The PDK used here is IHP SG13G2 with a modified .lib file: the timing, capacitance and power values were changed, while the .lef, .gds and wire RC files are unchanged. All results below are for the modified .lib, and differ from what the original PDK gives.

File: src/rtl/pipe_hazard_ctrl.sv
// pipe_hazard_ctrl
//   Central stall/flush sequencer for the 5-stage pipeline. It resolves
//   load-use hazards, EXE-stage branch redirects and multi-cycle data-memory
//   accesses, and keeps a saturating count of PC-stall cycles for debug.
//
// Ports
//   clk, rst                 clock, asynchronous active-high reset
//   rs1_id/rs2_id            source register indices of the ID instruction
//   rs1_used_id/rs2_used_id  ID instruction actually reads rs1/rs2
//   rd_exe, mem_read_exe     destination and load flag of the EXE instruction
//   valid_exe                EXE slot holds a valid instruction
//   branch_taken_exe         EXE redirects the PC (taken branch/jump)
//   mem_access_mem, mem_ack  load/store in MEM and its completion strobe
//   mem_req                  request to data memory
//   stall_*/flush_*          hold/bubble controls for PC and stage registers
//   mem_err                  sticky data-access timeout error
//   stall_cycles             saturating count of cycles with stall_pc high
module pipe_hazard_ctrl #(
    parameter int TIMEOUT = 64,
    parameter int CNT_W   = 32
) (
    input  logic             clk,
    input  logic             rst,
    input  logic [4:0]       rs1_id,
    input  logic [4:0]       rs2_id,
    input  logic             rs1_used_id,
    input  logic             rs2_used_id,
    input  logic [4:0]       rd_exe,
    input  logic             mem_read_exe,
    input  logic             valid_exe,
    input  logic             branch_taken_exe,
    input  logic             mem_access_mem,
    input  logic             mem_ack,
    output logic             mem_req,
    output logic             stall_pc,
    output logic             stall_ifid,
    output logic             stall_idexe,
    output logic             stall_exemem,
    output logic             flush_ifid,
    output logic             flush_idexe,
    output logic             flush_memwb,
    output logic             mem_err,
    output logic [CNT_W-1:0] stall_cycles
);

    localparam int WCNT_W = $clog2(TIMEOUT + 1);

    typedef enum logic [1:0] {
        IDLE = 2'd0,
        WAIT = 2'd1,
        ERR  = 2'd2
    } state_t;

    state_t            state_q;
    logic [WCNT_W-1:0] waitCnt_q;
    logic              memErr_q;
    logic [CNT_W-1:0]  stallCycles_q;

    logic memWait;
    logic loadUse;

    // Hazard decode and the fixed-priority control row. Everything is forced
    // low while reset is held, even though the inputs may still be toggling.
    // Stall and flush are never both raised for the same stage register.
    always_comb begin
        mem_req      = 1'b0;
        memWait      = 1'b0;
        loadUse      = 1'b0;
        stall_pc     = 1'b0;
        stall_ifid   = 1'b0;
        stall_idexe  = 1'b0;
        stall_exemem = 1'b0;
        flush_ifid   = 1'b0;
        flush_idexe  = 1'b0;
        flush_memwb  = 1'b0;
        if (!rst) begin
            mem_req = mem_access_mem && (state_q != ERR);
            memWait = mem_req && !mem_ack;
            loadUse = valid_exe && mem_read_exe && (rd_exe != 5'd0) &&
                      ((rs1_used_id && (rs1_id == rd_exe)) ||
                       (rs2_used_id && (rs2_id == rd_exe)));
            if (state_q == ERR) begin
                stall_pc     = 1'b1;
                stall_ifid   = 1'b1;
                stall_idexe  = 1'b1;
                stall_exemem = 1'b1;
                flush_memwb  = 1'b1;
            end else if (memWait) begin
                // EXE is frozen, so branch and load-use are re-evaluated later.
                stall_pc     = 1'b1;
                stall_ifid   = 1'b1;
                stall_idexe  = 1'b1;
                stall_exemem = 1'b1;
                flush_memwb  = 1'b1;
            end else if (branch_taken_exe) begin
                // The ID instruction is squashed, so any load-use is moot.
                flush_ifid  = 1'b1;
                flush_idexe = 1'b1;
            end else if (loadUse) begin
                stall_pc    = 1'b1;
                stall_ifid  = 1'b1;
                flush_idexe = 1'b1;
            end
        end
    end

    // Data-access FSM, wait counter, sticky error and the stall counter.
    // The wait counter holds the number of stalled cycles already spent on
    // the current access; the cycle that would reach TIMEOUT moves to ERR.
    always_ff @(posedge clk or posedge rst) begin
        if (rst) begin
            state_q       <= IDLE;
            waitCnt_q     <= '0;
            memErr_q      <= 1'b0;
            stallCycles_q <= '0;
        end else begin
            if (stall_pc && (stallCycles_q != '1)) begin
                stallCycles_q <= stallCycles_q + CNT_W'(1);
            end
            case (state_q)
                IDLE: begin
                    if (memWait) begin
                        state_q   <= WAIT;
                        waitCnt_q <= WCNT_W'(1);
                    end
                end
                WAIT: begin
                    if (mem_ack || !mem_access_mem) begin
                        state_q   <= IDLE;
                        waitCnt_q <= '0;
                    end else if (waitCnt_q == WCNT_W'(TIMEOUT - 1)) begin
                        state_q   <= ERR;
                        memErr_q  <= 1'b1;
                        waitCnt_q <= waitCnt_q + WCNT_W'(1);
                    end else begin
                        waitCnt_q <= waitCnt_q + WCNT_W'(1);
                    end
                end
                ERR: begin
                    state_q <= ERR;
                end
                default: begin
                    state_q   <= IDLE;
                    waitCnt_q <= '0;
                end
            endcase
        end
    end

    assign mem_err      = memErr_q;
    assign stall_cycles = stallCycles_q;

endmodule

File: config.mk
export PLATFORM = ihp-sg13g2
export DESIGN_NAME = pipe_hazard_ctrl
export DESIGN_NICKNAME = d
export VERILOG_FILES = /design/src/rtl/pipe_hazard_ctrl.sv
export SDC_FILE = /design/constraint.sdc
export NUM_CORES = 1
export LEC_CHECK = 0
export ABC_AREA = 1
export BUFFER_PORTS_ARGS = -buffer_cell sg13g2_buf_2
export CORE_MARGIN = 18
export CORE_UTILIZATION = 35
export CTS_CLUSTER_DIAMETER = 50
export DETAILED_ROUTE_END_ITERATION = 8
export GPL_TIMING_DRIVEN = 1
export LIB_FILES = /design/modified/sg13g2_stdcell_typ_1p20V_25C.lib
export SLEW_MARGIN = 5
export SYNTH_ARGS = -nofsm -noshare
export SYNTH_HDL_FRONTEND = slang
export SYNTH_SLANG_ARGS = --single-unit
File: constraint.sdc
create_clock -name clk -period 3.4 [get_ports clk]
set_input_delay 0.34 -clock clk [delete_from_list [all_inputs] [get_ports clk]]
set_output_delay 0.34 -clock clk [all_outputs]
set_load 0.01 [all_outputs]
File: ihp-sg13g2_excerpts/config.mk
# From ihp-sg13g2/config.mk (excerpt)
# The design's config.mk overrides what is set with ?=.
export DONT_USE_CELLS += \
sg13g2_lgcp_1 \
sg13g2_sighold \
sg13g2_slgcp_1 \
sg13g2_dfrbp_2
export MIN_ROUTING_LAYER    ?= Metal2
export MAX_ROUTING_LAYER    ?= Metal5
File: ihp-sg13g2_excerpts/tech.lef
# From ihp-sg13g2/lef/sg13g2_tech.lef (excerpt)
LAYER Metal1
  TYPE ROUTING ;
  DIRECTION HORIZONTAL ;
  PITCH 0.42 ;
  WIDTH 0.16 ;
END Metal1
LAYER Metal2
  TYPE ROUTING ;
  DIRECTION VERTICAL ;
  PITCH 0.48 ;
  WIDTH 0.20 ;
END Metal2
LAYER Metal3
  TYPE ROUTING ;
  DIRECTION HORIZONTAL ;
  PITCH 0.42 ;
  WIDTH 0.20 ;
END Metal3
LAYER Metal4
  TYPE ROUTING ;
  DIRECTION VERTICAL ;
  PITCH 0.48 ;
  WIDTH 0.20 ;
END Metal4
LAYER Metal5
  TYPE ROUTING ;
  DIRECTION HORIZONTAL ;
  PITCH 0.42 ;
  WIDTH 0.20 ;
END Metal5
# From ihp-sg13g2/lef/sg13g2_stdcell.lef (excerpt)
SITE CoreSite
  CLASS CORE ;
  SIZE 0.48 BY 3.78 ;
END CoreSite
File: ihp-sg13g2_excerpts/setRC.tcl
# From ihp-sg13g2/setRC.tcl (excerpt)
# kohm/um and pF/um, for estimates until the routed wires are extracted.
set_layer_rc -layer Metal2 -resistance 2.53519E-03 -capacitance 1.69121E-04
set_layer_rc -layer Metal3 -resistance 1.54329E-03 -capacitance 1.82832E-04
set_layer_rc -layer Metal4 -resistance 6.31424E-04 -capacitance 1.66454E-04
set_layer_rc -layer Metal5 -resistance 6.84051E-04 -capacitance 8.57431E-05
set_wire_rc -signal -resistance 2.07259E-03 -capacitance 1.73072E-04
set_wire_rc -clock -resistance 2.48603E-03 -capacitance 1.44812E-04
File: ihp-sg13g2_excerpts/modified/cells.lib
/* modified .lib (not the original values) */
/* Excerpt of the modified library that the flow read. Cells: for some kinds of gate, the type with
   the most total area after synthesis (run 1). Some cells of the worst setup path after layout (run
   1) are included. Some of that path's arcs have their delay table, with only the index points near
   the path's slews and loads. Of an arc's conditions, only those that set its delay on the path are
   kept. The other tables are samples, cut to their first index points. Everything else is left out.
   */
/* /design/modified/sg13g2_stdcell_typ_1p20V_25C.lib (modified) */
library (sg13g2_stdcell_typ_1p20V_25C) {
  delay_model : table_lookup;
  capacitive_load_unit (1,pf);
  leakage_power_unit : "1pW";
  time_unit : "1ns";
  voltage_unit : "1V";
  nom_voltage : 1.2;
  power_lut_template (POWER_7x7ds1) {
    variable_1 : input_transition_time;
    variable_2 : total_output_net_capacitance;
  }
  lu_table_template (TIMING_DELAY_7x7ds1) {
    variable_1 : input_net_transition;
    variable_2 : total_output_net_capacitance;
  }
  power_lut_template (passive_POWER_7x1ds1) {
    variable_1 : input_transition_time;
  }
  cell (sg13g2_a21oi_1) {
    area : 9.072;
    cell_leakage_power : 209.493;
    pin (Y) {
      direction : "output";
      function : "!((A1*A2)+B1)";
      max_capacitance : 0.3;
    }
    pin (A1) {
      direction : "input";
      capacitance : 0.00328517;
      rise_capacitance : 0.00325465;
      fall_capacitance : 0.00331569;
    }
    pin (A2) {
      direction : "input";
      capacitance : 0.00332394;
      rise_capacitance : 0.00337444;
      fall_capacitance : 0.00327344;
    }
    pin (B1) {
      direction : "input";
      capacitance : 0.00313734;
      rise_capacitance : 0.00321419;
      fall_capacitance : 0.00306049;
    }
  }
  cell (sg13g2_a21oi_2) {
    area : 14.5152;
    pin (Y) {
      direction : "output";
      function : "!((A1*A2)+B1)";
      max_capacitance : 0.6;
      timing () {
        related_pin : "A1";
        timing_sense : negative_unate;
        timing_type : combinational;
        cell_fall (TIMING_DELAY_7x7ds1) {
          index_1 ("0.0966, 0.174");
          index_2 ("0.001, 0.0468");
          values ( \
            "0.0503419, 0.138771", \
            "0.0637256, 0.167866" \
          );
        }
      }
    }
    pin (A1) {
      direction : "input";
      capacitance : 0.00633621;
      rise_capacitance : 0.00627634;
      fall_capacitance : 0.00639608;
    }
    pin (A2) {
      direction : "input";
      capacitance : 0.00662751;
      rise_capacitance : 0.00672678;
      fall_capacitance : 0.00652823;
    }
    pin (B1) {
      direction : "input";
      capacitance : 0.00614772;
      rise_capacitance : 0.006302;
      fall_capacitance : 0.00599343;
    }
  }
  cell (sg13g2_and3_1) {
    area : 12.7008;
    cell_leakage_power : 376.921;
    pin (X) {
      direction : "output";
      function : "(A*B*C)";
      max_capacitance : 0.3;
      timing () {
        related_pin : "A";
        timing_sense : positive_unate;
        timing_type : combinational;
        cell_rise (TIMING_DELAY_7x7ds1) {
          index_1 ("0.0186, 0.0966, 0.174");
          index_2 ("0.001, 0.0234");
          values ( \
            "0.109678, 0.20192", \
            "0.148474, 0.241338", \
            "0.176716, 0.271452" \
          );
        }
      }
    }
    pin (A) {
      direction : "input";
      capacitance : 0.00266251;
      rise_capacitance : 0.00265503;
      fall_capacitance : 0.00266997;
    }
    pin (B) {
      direction : "input";
      capacitance : 0.00264013;
      rise_capacitance : 0.00268436;
      fall_capacitance : 0.0025959;
    }
    pin (C) {
      direction : "input";
      capacitance : 0.0026486;
      rise_capacitance : 0.00270544;
      fall_capacitance : 0.00259177;
    }
  }
  cell (sg13g2_buf_1) {
    area : 7.2576;
    pin (X) {
      direction : "output";
      function : "A";
      max_capacitance : 0.3;
      timing () {
        related_pin : "A";
        timing_sense : positive_unate;
        timing_type : combinational;
        cell_fall (TIMING_DELAY_7x7ds1) {
          index_1 ("0.0966, 0.174, 0.3294");
          index_2 ("0.001, 0.0234, 0.039, 0.0648");
          values ( \
            "0.109416, 0.181934, 0.226669, 0.300192", \
            "0.134939, 0.209234, 0.254108, 0.327827", \
            "0.169888, 0.249074, 0.293827, 0.367628" \
          );
        }
      }
    }
    pin (A) {
      direction : "input";
      capacitance : 0.00323665;
      rise_capacitance : 0.0032786;
      fall_capacitance : 0.00319469;
    }
  }
  cell (sg13g2_buf_4) {
    area : 14.5152;
    cell_leakage_power : 489.163;
    pin (X) {
      direction : "output";
      function : "A";
      max_capacitance : 1.2;
    }
    pin (A) {
      direction : "input";
      capacitance : 0.00529407;
      rise_capacitance : 0.00551866;
      fall_capacitance : 0.00506951;
    }
  }
  cell (sg13g2_dfrbpq_1) {
    area : 48.9888;
    cell_leakage_power : 908.718;
    pin (Q) {
      direction : "output";
      function : "IQ";
      max_capacitance : 0.3;
      timing () {
        related_pin : "CLK";
        timing_sense : non_unate;
        timing_type : rising_edge;
        cell_rise (TIMING_DELAY_7x7ds1) {
          index_1 ("0.0186, 0.0966");
          index_2 ("0.0234, 0.039");
          values ( \
            "0.279161, 0.333739", \
            "0.327225, 0.381949" \
          );
        }
      }
    }
    pin (CLK) {
      direction : "input";
      capacitance : 0.00337901;
      rise_capacitance : 0.00362261;
      fall_capacitance : 0.00309481;
      internal_power () {
        rise_power (passive_POWER_7x1ds1) {
          index_1 ("0.0186, 0.0966");
          values ( \
            "0.012041, 0.0116199" \
          );
        }
      }
    }
    pin (D) {
      direction : "input";
      capacitance : 0.00173194;
      rise_capacitance : 0.00171963;
      fall_capacitance : 0.00174426;
    }
    pin (RESET_B) {
      direction : "input";
      capacitance : 0.00620573;
      rise_capacitance : 0.00621784;
      fall_capacitance : 0.00619562;
    }
    ff (IQ,IQN) {
      clear : "RESET_B'";
      clocked_on : "CLK";
      next_state : "D";
    }
  }
  cell (sg13g2_inv_1) {
    area : 5.4432;
    cell_leakage_power : 87.5744;
    pin (Y) {
      direction : "output";
      function : "!(A)";
      max_capacitance : 0.3;
      timing () {
        related_pin : "A";
        timing_sense : negative_unate;
        timing_type : combinational;
        cell_rise (TIMING_DELAY_7x7ds1) {
          index_1 ("0.0186, 0.0966");
          index_2 ("0.001, 0.0234");
          values ( \
            "0.0217986, 0.0899907", \
            "0.0422234, 0.135022" \
          );
        }
      }
    }
    pin (A) {
      direction : "input";
      capacitance : 0.00358431;
      rise_capacitance : 0.003649;
      fall_capacitance : 0.00351964;
    }
  }
  cell (sg13g2_nand2_1) {
    area : 7.2576;
    cell_leakage_power : 135.68;
    pin (Y) {
      direction : "output";
      function : "!(A*B)";
      max_capacitance : 0.3;
      timing () {
        related_pin : "A";
        timing_sense : negative_unate;
        timing_type : combinational;
        cell_rise (TIMING_DELAY_7x7ds1) {
          index_1 ("0.0966, 0.174, 0.3294");
          index_2 ("0.001, 0.0234");
          values ( \
            "0.039335, 0.116562", \
            "0.0487614, 0.146977", \
            "0.0606014, 0.194116" \
          );
        }
      }
      internal_power () {
        related_pin : "B";
        rise_power (POWER_7x7ds1) {
          index_1 ("0.0186, 0.0966");
          index_2 ("0.001, 0.0234");
          values ( \
            "0.00193733, 0.00208386", \
            "0.00178582, 0.00194866" \
          );
        }
      }
    }
    pin (A) {
      direction : "input";
      capacitance : 0.00383829;
      rise_capacitance : 0.00389376;
      fall_capacitance : 0.00378281;
    }
    pin (B) {
      direction : "input";
      capacitance : 0.0039609;
      rise_capacitance : 0.00411772;
      fall_capacitance : 0.00380407;
    }
  }
  cell (sg13g2_nand4_1) {
    area : 10.8864;
    pin (Y) {
      direction : "output";
      function : "!(A*B*C*D)";
      max_capacitance : 0.3;
      timing () {
        related_pin : "A";
        timing_sense : negative_unate;
        timing_type : combinational;
        cell_fall (TIMING_DELAY_7x7ds1) {
          index_1 ("0.0186, 0.0966, 0.174");
          index_2 ("0.001, 0.0234");
          values ( \
            "0.051428, 0.212589", \
            "0.0749554, 0.242551", \
            "0.0915327, 0.272471" \
          );
        }
      }
    }
    pin (A) {
      direction : "input";
      capacitance : 0.00381847;
      rise_capacitance : 0.00386029;
      fall_capacitance : 0.00377664;
    }
    pin (B) {
      direction : "input";
      capacitance : 0.00400375;
      rise_capacitance : 0.00413228;
      fall_capacitance : 0.00387521;
    }
    pin (C) {
      direction : "input";
      capacitance : 0.00402866;
      rise_capacitance : 0.0041741;
      fall_capacitance : 0.00388323;
    }
    pin (D) {
      direction : "input";
      capacitance : 0.00398912;
      rise_capacitance : 0.00415129;
      fall_capacitance : 0.00382697;
    }
  }
  cell (sg13g2_nor2_1) {
    area : 7.2576;
    cell_leakage_power : 118.581;
    pin (Y) {
      direction : "output";
      function : "!(A+B)";
      max_capacitance : 0.3;
    }
    pin (A) {
      direction : "input";
      capacitance : 0.00413532;
      rise_capacitance : 0.00409656;
      fall_capacitance : 0.00417408;
    }
    pin (B) {
      direction : "input";
      capacitance : 0.00396992;
      rise_capacitance : 0.00407017;
      fall_capacitance : 0.00386966;
    }
  }
  cell (sg13g2_nor2b_2) {
    area : 12.7008;
    pin (Y) {
      direction : "output";
      function : "!(A+!B_N)";
      max_capacitance : 0.6;
      timing () {
        related_pin : "A";
        timing_sense : negative_unate;
        timing_type : combinational;
        cell_rise (TIMING_DELAY_7x7ds1) {
          index_1 ("0.0186, 0.0966, 0.174, 0.3294, 0.6408");
          index_2 ("0.001, 0.0468");
          values ( \
            "0.0353302, 0.191956", \
            "0.0590011, 0.232579", \
            "0.0709587, 0.271195", \
            "0.0875741, 0.337714", \
            "0.108998, 0.438114" \
          );
        }
      }
    }
    pin (A) {
      direction : "input";
      capacitance : 0.00771344;
      rise_capacitance : 0.00792605;
      fall_capacitance : 0.00750085;
    }
    pin (B_N) {
      direction : "input";
      capacitance : 0.00364544;
      rise_capacitance : 0.00370603;
      fall_capacitance : 0.00358485;
    }
  }
  cell (sg13g2_o21ai_1) {
    area : 9.072;
    cell_leakage_power : 274.809;
    pin (Y) {
      direction : "output";
      function : "!((A1+A2)*B1)";
      max_capacitance : 0.3;
      timing () {
        related_pin : "A1";
        timing_sense : negative_unate;
        timing_type : combinational;
        cell_rise (TIMING_DELAY_7x7ds1) {
          index_1 ("0.0186, 0.0966");
          index_2 ("0.001, 0.0234");
          values ( \
            "0.0581521, 0.194555", \
            "0.082953, 0.222748" \
          );
        }
      }
    }
    pin (A1) {
      direction : "input";
      capacitance : 0.00492246;
      rise_capacitance : 0.0050577;
      fall_capacitance : 0.00478722;
    }
    pin (A2) {
      direction : "input";
      capacitance : 0.00487728;
      rise_capacitance : 0.00515021;
      fall_capacitance : 0.00460434;
    }
    pin (B1) {
      direction : "input";
      capacitance : 0.00468606;
      rise_capacitance : 0.00481745;
      fall_capacitance : 0.00455467;
    }
  }
  cell (sg13g2_xnor2_1) {
    area : 14.5152;
    cell_leakage_power : 321.366;
    pin (Y) {
      direction : "output";
      function : "!(A^B)";
      max_capacitance : 0.3;
      timing () {
        related_pin : "B";
        timing_sense : positive_unate;
        timing_type : combinational;
        when : "A";
        cell_rise (TIMING_DELAY_7x7ds1) {
          index_1 ("0.0186, 0.0966");
          index_2 ("0.001, 0.0234, 0.039");
          values ( \
            "0.0619454, 0.122755, 0.161711", \
            "0.0913012, 0.153482, 0.1928" \
          );
        }
      }
      internal_power () {
        related_pin : "B";
        rise_power (POWER_7x7ds1) {
          index_1 ("0.0186, 0.0966, 0.174");
          index_2 ("0.001, 0.0234, 0.039");
          values ( \
            "0.00978423, 0.00974357, 0.00952159", \
            "0.00936949, 0.0095634, 0.00951628", \
            "0.00937635, 0.00958054, 0.00951291" \
          );
        }
      }
    }
    pin (A) {
      direction : "input";
      capacitance : 0.00674615;
      rise_capacitance : 0.00678598;
      fall_capacitance : 0.00670632;
    }
    pin (B) {
      direction : "input";
      capacitance : 0.00610597;
      rise_capacitance : 0.00613153;
      fall_capacitance : 0.00608041;
    }
  }
}
(results with the modified .lib)
After elaboration in Yosys (flattened, before gate mapping)
Index checks and enable logic that the tools add are counted.

Latch bits: 0. RAM bits: 0. Output and inout bits: 41. ROM bits: 0. Bits of input ports: 24. Word-level logic and storage cells: 59. Bits in registers: 42. Memories: 0.

Muxes and demuxes: 25. Add/subtract/negate cells: 2. Divide/modulo/power cells: 0. Order comparisons: 0. Shift operators: 0. Equality and inequality tests: 9. Reduce and logical (&&, ||, !) cells: 17. Bitwise gates (word level): 2. Multipliers: 0.

Operator list (number): adder 32 x 1 -> 32 bit, second input constant (1); inequality test 32 bit, second input constant (1); case mux 7 bit (3 select lines) (1); two-way mux 1 bit (18); two-way mux 7 bit (2); == test 5 bit (2); logical AND 1 bit (8); adder 7 x 1 -> 7 bit, second input constant (1); == test 7 x 6 -> 1 bit, second input constant (1); two-way mux 2 bit (3); case mux 2 bit (3 select lines) (1); nonzero test 5 bit (1); inequality test 2 bit, second input constant (2); AND reduction 2 bit (2); inequality test 3 bit, second input constant (1); AND reduction 3 bit (1); == test 2 x 1 -> 1 bit, second input constant (1); == test 2 bit, second input constant (1); zero test 1 bit (2); zero test 2 bit (1); logical OR 1 bit (2); NOT 1 bit (2).

Logic depth before layout (Yosys ltp)
Gate-level depths: netlist (run 1).

Word-level depth: 10. Mapped depth: 15. Depth with buffers taken out: 14.

Least setup slack after synthesis (run 1)
OpenSTA, ideal clock, no wires.

Path kind: input to register. Start: input rst. End: register stallCycles_q[21] (netlist: stall_cycles[21]). Library setup time: 0.156 ns. Path buffers: 1. Required time: 3.244 ns. Slack: 1.204 ns. Arrival: 2.040 ns. Stages: 8. Path through: inv_1 -> nand3b_1 -> nand2_1 -> inv_1 -> a21oi_2 -> buf_4 -> nand2_1 -> xnor2_1.

Longest elaborated chain between the ends: 2.

RTL lines: start, declared (line 23) `input logic rst,`; two-way mux 1 bit; named net stall_ifid (line 36) `output logic stall_ifid,`; logical AND 1 bit (line 117) `if (stall_pc && (stallCycles_q != '1)) begin`; end signal, assigned (line 118) `stallCycles_q <= stallCycles_q + CNT_W'(1);`; end, declared (line 57) `logic [CNT_W-1:0] stallCycles_q;`.

The timed path passes the listed nets, and every way through them passes these cells. A chain may end at the register's enable or synchronous reset.

Worst setup path in the final report (run 1)
Start: register stallCycles_q[0] (netlist: stall_cycles[0]). End: register stallCycles_q[11] (netlist: stall_cycles[11]).

Longest elaborated chain between the ends: 2. Elaborated cells between the ends (all ways): 3. Classes of those cells: add/sub (1); eq/ne (1); reduce/logical (1).

RTL lines: branches (longest 2 deep; another with adder 32 x 1 -> 32 bit).

Several ways; the timed one is not identified.

The excerpt's cells in the synthesized netlist (run 1)
Instances and area: dfrbpq_1 (number 42, total area 2057.5 um2); xnor2_1 (number 30, total area 435.5 um2); nand2_1 (number 46, total area 333.8 um2); inv_1 (number 47, total area 255.8 um2); o21ai_1 (number 16, total area 145.2 um2); nor2_1 (number 19, total area 137.9 um2); a21oi_1 (number 13, total area 117.9 um2); nand4_1 (number 8, total area 87.1 um2); nor2b_2 (number 5, total area 63.5 um2); buf_4 (number 2, total area 29.0 um2); and3_1 (number 2, total area 25.4 um2); buf_1 (number 3, total area 21.8 um2); a21oi_2 (number 1, total area 14.5 um2); types not in the excerpt (12) (number 33, total area 353.7 um2); all cells (number 267, total area 4078.7 um2).

Slew, load and delay along the final worst setup path (run 1)
Loads are pin plus wire capacitance. Wire resistance can move a delay away from a plain table lookup.

Path kind: register to register. Clock arrival at the launching flip-flop: 0.3314 ns.

Arc by arc: dfrbpq_1 (arc CLK->Q, transitions rise->rise, wire delay to the input 0.0000 ns, slew at the input 0.0669 ns, fanout 5, load 0.0272 pF, arc delay 0.3219 ns, arrival at the output 0.6532 ns); nand3_1 (arc A->Y, transitions rise->fall, wire delay to the input 0.0002 ns, slew at the input 0.1460 ns, fanout 2, load 0.0128 pF, arc delay 0.1475 ns, arrival at the output 0.8010 ns); nor2b_2 (arc A->Y, transitions fall->rise, wire delay to the input 0.0001 ns, slew at the input 0.1265 ns, fanout 3, load 0.0162 pF, arc delay 0.1245 ns, arrival at the output 0.9256 ns); nand4_1 (arc A->Y, transitions rise->fall, wire delay to the input 0.0001 ns, slew at the input 0.1106 ns, fanout 2, load 0.0123 pF, arc delay 0.1638 ns, arrival at the output 1.0894 ns); nor2b_2 (arc A->Y, transitions fall->rise, wire delay to the input 0.0001 ns, slew at the input 0.1545 ns, fanout 3, load 0.0143 pF, arc delay 0.1240 ns, arrival at the output 1.2135 ns); nand4_1 (arc A->Y, transitions rise->fall, wire delay to the input 0.0002 ns, slew at the input 0.1070 ns, fanout 2, load 0.0136 pF, arc delay 0.1720 ns, arrival at the output 1.3856 ns); nor2b_2 (arc A->Y, transitions fall->rise, wire delay to the input 0.0002 ns, slew at the input 0.1670 ns, fanout 3, load 0.0134 pF, arc delay 0.1235 ns, arrival at the output 1.5093 ns); nand4_1 (arc A->Y, transitions rise->fall, wire delay to the input 0.0000 ns, slew at the input 0.1053 ns, fanout 2, load 0.0144 pF, arc delay 0.1781 ns, arrival at the output 1.6875 ns); nor2b_2 (arc A->Y, transitions fall->rise, wire delay to the input 0.0002 ns, slew at the input 0.1729 ns, fanout 3, load 0.0155 pF, arc delay 0.1339 ns, arrival at the output 1.8216 ns); nand4_1 (arc A->Y, transitions rise->fall, wire delay to the input 0.0002 ns, slew at the input 0.1153 ns, fanout 3, load 0.0194 pF, arc delay 0.2191 ns, arrival at the output 2.0408 ns); nor2b_2 (arc A->Y, transitions fall->rise, wire delay to the input 0.0002 ns, slew at the input 0.2198 ns, fanout 3, load 0.0173 pF, arc delay 0.1522 ns, arrival at the output 2.1932 ns); a21oi_2 (arc A1->Y, transitions rise->fall, wire delay to the input 0.0002 ns, slew at the input 0.1313 ns, fanout 7, load 0.0351 pF, arc delay 0.1272 ns, arrival at the output 2.3205 ns); buf_1 (arc A->X, transitions fall->fall, wire delay to the input 0.0005 ns, slew at the input 0.1134 ns, fanout 5, load 0.0221 pF, arc delay 0.1834 ns, arrival at the output 2.5045 ns); buf_1 (arc A->X, transitions fall->fall, wire delay to the input 0.0002 ns, slew at the input 0.0993 ns, fanout 8, load 0.0435 pF, arc delay 0.2399 ns, arrival at the output 2.7446 ns); nand2_1 (arc A->Y, transitions fall->rise, wire delay to the input 0.0007 ns, slew at the input 0.1785 ns, fanout 1, load 0.0094 pF, arc delay 0.0861 ns, arrival at the output 2.8314 ns); xnor2_1 (arc B->Y, transitions rise->rise, wire delay to the input 0.0001 ns, slew at the input 0.0673 ns, fanout 1, load 0.0038 pF, arc delay 0.0879 ns, arrival at the output 2.9195 ns).

Arrival: 2.9195 ns. Required time: 3.5747 ns. Slack: 0.6552 ns.

(results with the modified .lib)
==> results of run 1 <==
[critical path, delay by kind of cell, from the launching register on]
family                    cells  cell delay (ns)
xor gates and xnor gates      1             0.09
AOI/OAI and AO/OA             1             0.13
and+or+nand+nor              11             1.61
DFF                           1             0.32
buffers and inverters         2             0.42
[final cells by class]
cell class,count,area share
Multi-Input combinational cell,171,0.350
Timing Repair Buffer,76,0.138
Clock buffer,9,0.0270
Sequential cell,42,0.425
Inverter,47,0.0528
Clock inverter,6,0.00675
[state kept, by name, indices dropped and copies added (netlist names)]
| register | cells |
|---|---|
| mem_err | 1 |
| stall_cycles | 32 |
| state_q | 2 |
| waitCnt_q | 7 |
[stage by stage]
step / cells / cell area, sq um / hold WS (ns) / setup slack, ns
after detailed placement: 336 / 4680 / 0.335 / 0.717
after CTS: 351 / 4840 / 0.268 / 0.658
after floorplan: 267 / 4080 / 0.327 / 1.20
after global routing: 351 / 4840 / 0.275 / 0.351
after global placement: 336 / 4680 / 0.330 / 0.858
final: 351 / 4840 / 0.290 / 0.655
[per-layer routing]
metal | track usage | share of wire | vias up
Metal2 | 0.123 | 0.51 | 835
Metal3 | 0.0868 | 0.47 | 30
Metal4 | 0.00250 | 0.025 | 2
Metal1 | - | - | 1037
Metal5 | 0 | 0 | -
[synth_stat cells, drive strengths merged]
master	count	area [sq um]
a221oi	3	43.5
and4	1	14.5
nor2	19	138
buf	7	68.9
nand4	8	87.1
nand3b	2	25.4
a21o	2	25.4
a22oi	2	21.7
and3	2	25.4
nand2	46	334
inv	47	256
a21oi	14	132
nor2b	10	109
xnor2	30	435
xor2	2	29.0
o21ai	16	145
dfrbpq	42	2060
nand3	6	54.4
nor4	2	21.8
nand2b	4	36.3
nor3	2	18.1
[cells by family (layout without fill, tap and decap cells)]
logic type | Yosys count | in the layout | share of synthesized area
xor+xnor | 32 | 32 | 0.114
buf+inv | 54 | 138 | 0.0796
simple gates | 102 | 102 | 0.212
compound gates | 37 | 37 | 0.0903
flops | 42 | 42 | 0.504
[final timing paths]
path | to | depth (start not counted)
setup / recovery | stall_cycles[11] | 15
hold / removal | state_q[1] | 3
setup reg to reg | stall_cycles[11] | 15
hold reg to reg | mem_err | 1
max in group asynchronous | stall_cycles[7] | 4
min in group asynchronous | waitCnt_q[0] | 2
[power by group through the flow]
stage	sequential [W]	combinational (W)	clock [W]
4_1_cts	0.000847	0.000194	0.000295
3_5_place_dp	0.000860	0.000193	0
2_1_floorplan	0.000864	0.0000903	0
6_report	0.000846	0.000190	0.000286
5_1_grt	0.000853	0.000211	0.000310
3_3_place_gp	0.000859	0.000191	0
[cell usage in the layout (no fill, tap or decap), types with 3 or more instances in the layout]
master,synthesis,final
buf_4,2,9
nand3_1,6,6
a221oi_1,3,3
o21ai_1,16,16
inv_1,47,53
nor2b_1,5,5
a21oi_1,13,13
dfrbpq_1,42,42
xnor2_1,30,30
buf_2,2,64
nand4_1,8,8
nor2_1,19,19
buf_1,3,12
nand2b_1,4,4
nor2b_2,5,5
nand2_1,46,46
==> flow_metrics.env, run 1 <==
export IMPL_yosysUniqueCellTypes=25
export IMPL_dr_wl_metal3_um=3500
export IMPL_port_buffers=64
export IMPL_syn_avg_cell_area_sq_um=15.3
export IMPL_ctsResizeCount=0
export IMPL_taps=0
export IMPL_drive_gt1_frac=0.225
export IMPL_setup_viol=0
export IMPL_ys_ff_latch=42
export IMPL_area_growth_pct=18.7
export IMPL_final_max_slew_violation_count=0
export IMPL_pwr_share_comb=0.144
export IMPL_ys_warnings_count=1
export IMPL_period_needed_ns=2.74
export IMPL_finalClockSkew_ns=0.00866
export IMPL_drtPass1Iterations=4
export IMPL_grt_pass1_vias=2003
export IMPL_crit_top_cell="nor2b_2"
export IMPL_routed_via_count=1904
export IMPL_start_util=0.358
export IMPL_overflow=0
export IMPL_syn_area_sq_um=4080
export IMPL_drc=0
export IMPL_grt_max_degree=9
export IMPL_p_int_w=0.00106
export IMPL_crit_required_ns=3.57
export IMPL_hold_buffers=0
export IMPL_max_freq_mhz=364
export IMPL_syn_num_nets=291
export IMPL_die_w_um=144
export IMPL_fill_cells=729
export IMPL_reg2reg_slack_ns=0.66
export IMPL_nNetsFinal=371
export IMPL_grt_total_usage=0.0520
export IMPL_antenna_left=0
export IMPL_finalHoldViolCount=0
export IMPL_cts_tree="built"
export IMPL_seq_power_share=0.640
export IMPL_rows=28
export IMPL_critPathKind="flop to flop"
export IMPL_viasPerCell=5.42
export IMPL_regArea_sq_um=2060
export IMPL_rsz0062_at_grt="false"
export IMPL_clk_pin_slew_ns=0.07
export IMPL_clkPwrFrac=0.216
export IMPL_cts_max_path_buffers=2
export IMPL_startpoint_type="flop"
export IMPL_crit_start="stall_cycles[0]"
export IMPL_tightest_slew_ns=0.337
export IMPL_r2r_start="stall_cycles[0]"
export IMPL_critical_path_max_stage_delay_ns=0.32
export IMPL_n_antenna_cell=0
export IMPL_cts_root_buf="buf_4"
export IMPL_cts_made_buffers=9
export IMPL_cap_violations=0
export IMPL_routabilityCongestion=0.566
export IMPL_ioPinCount=65
export IMPL_antenna_found_initial=0
export IMPL_setup_tns_ns=0
export IMPL_route_metal4_wl_um=186
export IMPL_post_route_period_util=0.807
export IMPL_finalCoreUtilization=0.425
export IMPL_max_slew_margin_rel=0.866
export IMPL_crit_chain="nand3_1 > nor2b_2 > nand4_1 > nor2b_2 > nand4_1 > nor2b_2 > nand4_1 > nor2b_2 > nand4_1 > nor2b_2 > a21oi_2 > buf_1 > buf_1 > nand2_1 > xnor2_1"
export IMPL_synthCells=267
export IMPL_core_sq_um=11400
export IMPL_worstSetupEndpointType="flop"
export IMPL_status="finished clean"
export IMPL_max_vdd_ir_drop_v=0.00496
export IMPL_holdCritStartpoint="mem_access_mem"
export IMPL_drt_wl_total_um=7480
export IMPL_clock_latency_ns=0.33
export IMPL_first_iter_violations=131
export IMPL_cp_arrival_ns=2.92
export IMPL_critPathMaxFanout=8
export IMPL_power_switching_w=0.000265
export IMPL_power_density_nw_per_um2=273
export IMPL_switching_share=0.200
export IMPL_multi_input_area_sq_um=1700
export IMPL_postCtsSetupBuffers=0
export IMPL_drv_fanout=0
export IMPL_min_delay_path_class="input port to flop"
export IMPL_grt_pass1_wl_um=12000
export IMPL_ys_seq_area_frac=0.504
export IMPL_p_leak_nw=897
export IMPL_wl_metal2_um=3790
export IMPL_die_y_um=144
export IMPL_die_area_sq_um=20700
export IMPL_htree_levels=3
export IMPL_routedWlPerCell_um=21.3
export IMPL_cp_slowest_cell="dfrbpq_1"
export IMPL_power_w=0.00132
export IMPL_dp_hpwl_um=6080
export IMPL_cts_sinks=42
No activity file was read; power rests on OpenSTA's default activity.
==> run 2, diff against run 1 <==
clock period = 2.4 ns   (was 3.4 ns; I/O delays follow)
(results with the modified .lib)
==> flow_metrics.env, run 2 (synthesized netlist as in run 1, its figures left out) <==
export IMPL_core_sq_um=11400
export IMPL_final_area_sq_um=5210
export IMPL_taps=0
export IMPL_area_growth_pct=27.8
export IMPL_crit_chain="nand3_1 > nor2b_2 > nand4_1 > nor2b_2 > nand4_1 > nor2b_2 > nand4_1 > nor2b_2 > nand4_1 > nor2b_2 > a21oi_2 > buf_8 > buf_8 > xor2_1"
export IMPL_cts_max_path_buffers=2
export IMPL_cap_violations=0
export IMPL_post_route_period_util=0.997
export IMPL_setup_viol=0
export IMPL_final_cells=387
export IMPL_hold_slack_ns=0.199
export IMPL_post_place_ws_ns=-0.0390
export IMPL_dp_hpwl_um=6300
export IMPL_die_y_um=144
export IMPL_max_vdd_ir_drop_v=0.00594
export IMPL_grt_pass1_vias=2089
export IMPL_tightest_slew_ns=0.326
export IMPL_min_delay_path_class="input port to flop"
export IMPL_post_place_cells=346
export IMPL_antenna_found_initial=0
export IMPL_cts_root_buf="buf_4"
export IMPL_largest_reg_flops=32
export IMPL_final_cell_mix="buf_2 (68), inv_1 (52), nand2_1 (41), dfrbpq_1 (41), buf_1 (40)"
export IMPL_start_util=0.358
export IMPL_cp_arrival_ns=2.57
export IMPL_drt_wl_total_um=8330
export IMPL_critPathMaxFanout=8
export IMPL_die_area_sq_um=20700
export IMPL_drive_gt1_frac=0.251
export IMPL_critical_path_max_stage_delay_ns=0.25
export IMPL_nNetsFinal=407
export IMPL_first_iter_violations=135
export IMPL_grt_max_degree=9
export IMPL_drc=0
export IMPL_rows=28
export IMPL_cts_made_buffers=9
export IMPL_finalClockSkew_ns=0.00948
export IMPL_finalHoldViolCount=0
export IMPL_routabilityCongestion=0.568
export IMPL_routed_via_count=2047
export IMPL_drv_fanout=0
export IMPL_crit_required_ns=2.58
export IMPL_overflow=0
export IMPL_clk_pin_slew_ns=0.06
export IMPL_finalWorstSetupSlack_ns=0.00720
export IMPL_grt_total_usage=0.0555
export IMPL_final_common_cell="buf_2"
export IMPL_ioPinCount=65
export IMPL_path_buf_inv=2
export IMPL_final_max_slew_violation_count=0
export IMPL_drtPass1Iterations=4
export IMPL_grt_pass1_wl_um=12800
export IMPL_status="finished clean"
export IMPL_fill_cells=713
export IMPL_startpoint_type="flop"
export IMPL_crit_top_cell="nor2b_2"
export IMPL_cts_sinks=42
export IMPL_critPathKind="flop to flop"
export IMPL_placed_area_sq_um=4760
export IMPL_worstSetupEndpointType="flop"
export IMPL_max_freq_mhz=418
export IMPL_viasPerCell=5.29
export IMPL_critPathTopFamily="simple AND/OR/NAND/NOR gates"
export IMPL_cp_slowest_cell="dfrbpq_2"
export IMPL_antenna_left=0
export IMPL_cts_tree="built"
export IMPL_setup_tns_ns=0
export IMPL_reg2reg_slack_ns=0.007
export IMPL_period_needed_ns=2.39
export IMPL_p_leak_nw=853
export IMPL_routedWlPerCell_um=21.5
export IMPL_rsz0062_at_grt="true"
export IMPL_port_buffers=64
export IMPL_clock_latency_ns=0.33
export IMPL_n_antenna_cell=0
export IMPL_htree_levels=3
export IMPL_max_slew_margin_rel=0.870
export IMPL_die_w_um=144
export IMPL_power_density_nw_per_um2=370
run 2: cell type report:
type / count / area, sq um / share of cell area
multi-input combinational: 171 / 1730 / 0.332
sequential: 42 / 2060 / 0.395
timing repair buffer: 112 / 1000 / 0.192
clock inverter: 6 / 32.7 / 0.00627
inverter: 47 / 258 / 0.0494
clock buffer: 9 / 131 / 0.0251
run 2: where the power goes:
group	switching (W)	internal, W
sequential	0.0000420	0.00114
combinational	0.000167	0.000182
clock	0.000186	0.000213
total	0.000395	0.00153
run 2: worst paths after layout:
kind | from | endpoint | cells past startpoint
max | stall_cycles[0] | stall_cycles[0] | 14
min | mem_access_mem | state_q[1] | 3
max reg2reg | stall_cycles[0] | stall_cycles[0] | 14
min reg2reg | mem_err | mem_err | 1
max in group asynchronous | rst | stall_cycles[7] | 5
min in group asynchronous | rst | state_q[1] | 2
run 2: worst reg2reg max path: stages (launching register included):
cell	delay, ns
dfrbpq_2	0.25
nand3_1	0.13
nor2b_2	0.11
nand4_1	0.17
nor2b_2	0.12
nand4_1	0.18
nor2b_2	0.12
nand4_1	0.20
nor2b_2	0.14
nand4_1	0.18
nor2b_2	0.13
a21oi_2	0.15
buf_8	0.18
buf_8	0.11
xor2_1	0.09
run 2: layer usage:
metal | track usage | wire length [um] | up-vias
Metal5 | 0 | 0 | -
Metal4 | 0.00227 | 214 | 0
Metal1 | - | - | 1111
Metal3 | 0.0856 | 3670 | 56
Metal2 | 0.141 | 4450 | 880
run 2: metrics by stage:
stage,power [W],util
6_report,0.00193,0.458
5_1_grt,0.00201,0.458
2_1_floorplan,0.00135,-
3_3_place_gp,0.00152,0.418
4_1_cts,0.00192,0.448
3_5_place_dp,0.00153,0.418
run 2: what timing repair did:
item,in CTS,in global routing
hold buffers,0,0
pin swaps,0,2
setup endpoints to repair,11,29
gates resized for setup,1,19
setup buffers,23,9
==> run 3, diff against run 2 <==
BUFFER_PORTS_ARGS = -buffer_cell sg13g2_buf_1   (was -buffer_cell sg13g2_buf_2)
CORE_MARGIN = 20   (was 18)
(results with the modified .lib)
==> flow_metrics.env, run 3 (synthesized netlist as in run 1, its figures left out) <==
export IMPL_status="finished clean"
export IMPL_routed_via_count=2024
export IMPL_cp_arrival_ns=2.48
export IMPL_max_slew_margin_rel=0.861
export IMPL_overflow=0
export IMPL_regArea_sq_um=2060
export IMPL_clock_latency_ns=0.34
export IMPL_finalClockSkew_ns=0.00788
export IMPL_p_int_w=0.00149
export IMPL_tightest_slew_ns=0.350
export IMPL_ioPinCount=65
export IMPL_post_route_period_util=0.961
export IMPL_antenna_left=0
export IMPL_cts_max_path_buffers=2
export IMPL_cap_violations=0
export IMPL_startpoint_type="flop"
export IMPL_htree_levels=3
export IMPL_switching_share=0.208
export IMPL_fill_cells=698
export IMPL_max_vdd_ir_drop_v=0.00446
export IMPL_holdCritStartpoint="mem_access_mem"
export IMPL_cp_slowest_cell="dfrbpq_1"
export IMPL_grt_pass1_wl_um=13100
export IMPL_rows=27
export IMPL_core_sq_um=11000
export IMPL_r2r_start="stall_cycles[0]"
export IMPL_critPathKind="flop to flop"
export IMPL_port_buffers=64
export IMPL_seq_power_share=0.626
export IMPL_hold_buffers=0
export IMPL_drv_fanout=0
export IMPL_finalHoldViolCount=0
export IMPL_largest_reg_flops=32
export IMPL_crit_top_cell="nor2b_2"
export IMPL_hold_path_end="state_q[1]"
export IMPL_cts_tree="built"
export IMPL_taps=0
export IMPL_first_iter_violations=81
export IMPL_min_delay_path_class="input port to flop"
export IMPL_whs_path_depth=3
export IMPL_cts_made_buffers=9
export IMPL_placed_area_sq_um=4660
export IMPL_antenna_found_initial=0
export IMPL_drt_wl_total_um=8260
export IMPL_reg2reg_to="stall_cycles[16]"
export IMPL_clk_pin_slew_ns=0.07
export IMPL_reg2reg_slack_ns=0.09
export IMPL_dp_hpwl_um=6510
export IMPL_critical_path_max_stage_delay_ns=0.26
export IMPL_final_max_slew_violation_count=0
export IMPL_clkPwrFrac=0.214
export IMPL_viasPerCell=5.28
export IMPL_n_antenna_cell=0
export IMPL_final_area_sq_um=5000
export IMPL_power_switching_w=0.000391
export IMPL_multi_input_area_sq_um=1700
export IMPL_r2r_cells=15
export IMPL_setup_viol=0
export IMPL_final_common_cell="buf_1"
export IMPL_start_util=0.372
export IMPL_max_freq_mhz=434
export IMPL_cts_sinks=42
export IMPL_period_needed_ns=2.31
export IMPL_grt_total_usage=0.0546
export IMPL_rsz0062_at_grt="true"
export IMPL_drtPass1Iterations=4
export IMPL_grt_pass1_vias=2072
export IMPL_critPathTopFamily="simple AND/OR/NAND/NOR gates"
export IMPL_crit_chain="nand3_1 > nor2b_2 > nand4_1 > nor2b_2 > nand4_1 > nor2b_2 > nand4_1 > nor2b_2 > nand4_1 > nor2b_2 > a21oi_2 > buf_2 > buf_2 > nand2_2 > xnor2_1"
export IMPL_critPathMaxFanout=5
export IMPL_cts_root_buf="buf_4"
export IMPL_setup_tns_ns=0
export IMPL_nNetsFinal=403
export IMPL_power_density_nw_per_um2=377
export IMPL_routedWlPerCell_um=21.6
export IMPL_routabilityCongestion=0.502
export IMPL_final_cell_mix="buf_1 (99), inv_1 (53), nand2_1 (45), dfrbpq_1 (41), xnor2_1 (30)"
export IMPL_grt_max_degree=9
export IMPL_drive_gt1_frac=0.0679
export IMPL_die_w_um=148
export IMPL_die_y_um=148
export IMPL_crit_required_ns=2.57
export IMPL_area_growth_pct=22.6
export IMPL_die_area_sq_um=21900
export IMPL_pwr_share_comb=0.159
export IMPL_path_buf_inv=2
export IMPL_p_leak_nw=814
export IMPL_drc=0
export IMPL_worstSetupEndpointType="flop"
## run 3: changes by cell type in the layout (fill, tap and decap cells not counted)
cell and delta:
buf_1 +59, nand2_1 +4, nand2_2 -4, inv_1 +1, buf_2 -61, buf_4 +1, buf_8 -3, a21oi_1 +3
a21oi_2 -3, inv_2 -1
## run 3: area by class of cell
cell class              count  share of cell area
clock buffers               9              0.0261
inverters                  47              0.0512
clock inverters             6             0.00653
repair buffers            108               0.164
flip-flops and latches     42               0.412
multi-input cells         171               0.340
## run 3: power groups by stage
stage	Combinational (W)	Clock, W	Sequential (W)
6_report	0.000300	0.000404	0.00118
5_1_grt	0.000333	0.000443	0.00119
4_1_cts	0.000304	0.000410	0.00118
3_5_place_dp	0.000300	0	0.00120
3_3_place_gp	0.000297	0	0.00120
2_1_floorplan	0.000128	0	0.00122
## run 3: worst max-delay path by stage
stage,cells past startpoint,end,from
2_1_floorplan,13,stall_cycles[0],stall_cycles[0]
3_3_place_gp,15,stall_cycles[24],stall_cycles[2]
3_5_place_dp,15,stall_cycles[11],stall_cycles[2]
4_1_cts,15,stall_cycles[11],stall_cycles[2]
5_1_grt,15,stall_cycles[24],stall_cycles[0]
6_report,15,stall_cycles[16],stall_cycles[0]
## run 3: tightest hold or removal path: stages
cell and delay, ns:
buf_1 0.11, nand4_1 0.11, a21oi_1 0.06
## run 3: metal layers
| layer | wire length (um) | global-route usage |
|---|---|---|
| Metal2 | 5010 | 0.155 |
| Metal3 | 3130 | 0.0735 |
| Metal4 | 112 | 0 |
| Metal5 | 0 | 0 |
## run 3: what timing repair did
item	in CTS	in global routing
pin swaps	0	1
gates resized for setup	0	9
setup buffers	21	2
endpoints found under the setup margin	17	25
## run 3: stage by stage
stage | util | power [W] | setup WS (ns) | hold slack (ns) | std cells
floorplan | - | 0.00135 | 0.250 | 0.327 | 267
global placement | 0.425 | 0.00149 | 0.0816 | 0.329 | 348
detailed placement | 0.425 | 0.00150 | -0.0550 | 0.337 | 348
CTS | 0.454 | 0.00190 | 0.0191 | 0.196 | 384
global route | 0.456 | 0.00196 | -0.0367 | 0.209 | 383
finish | 0.456 | 0.00189 | 0.0948 | 0.217 | 383
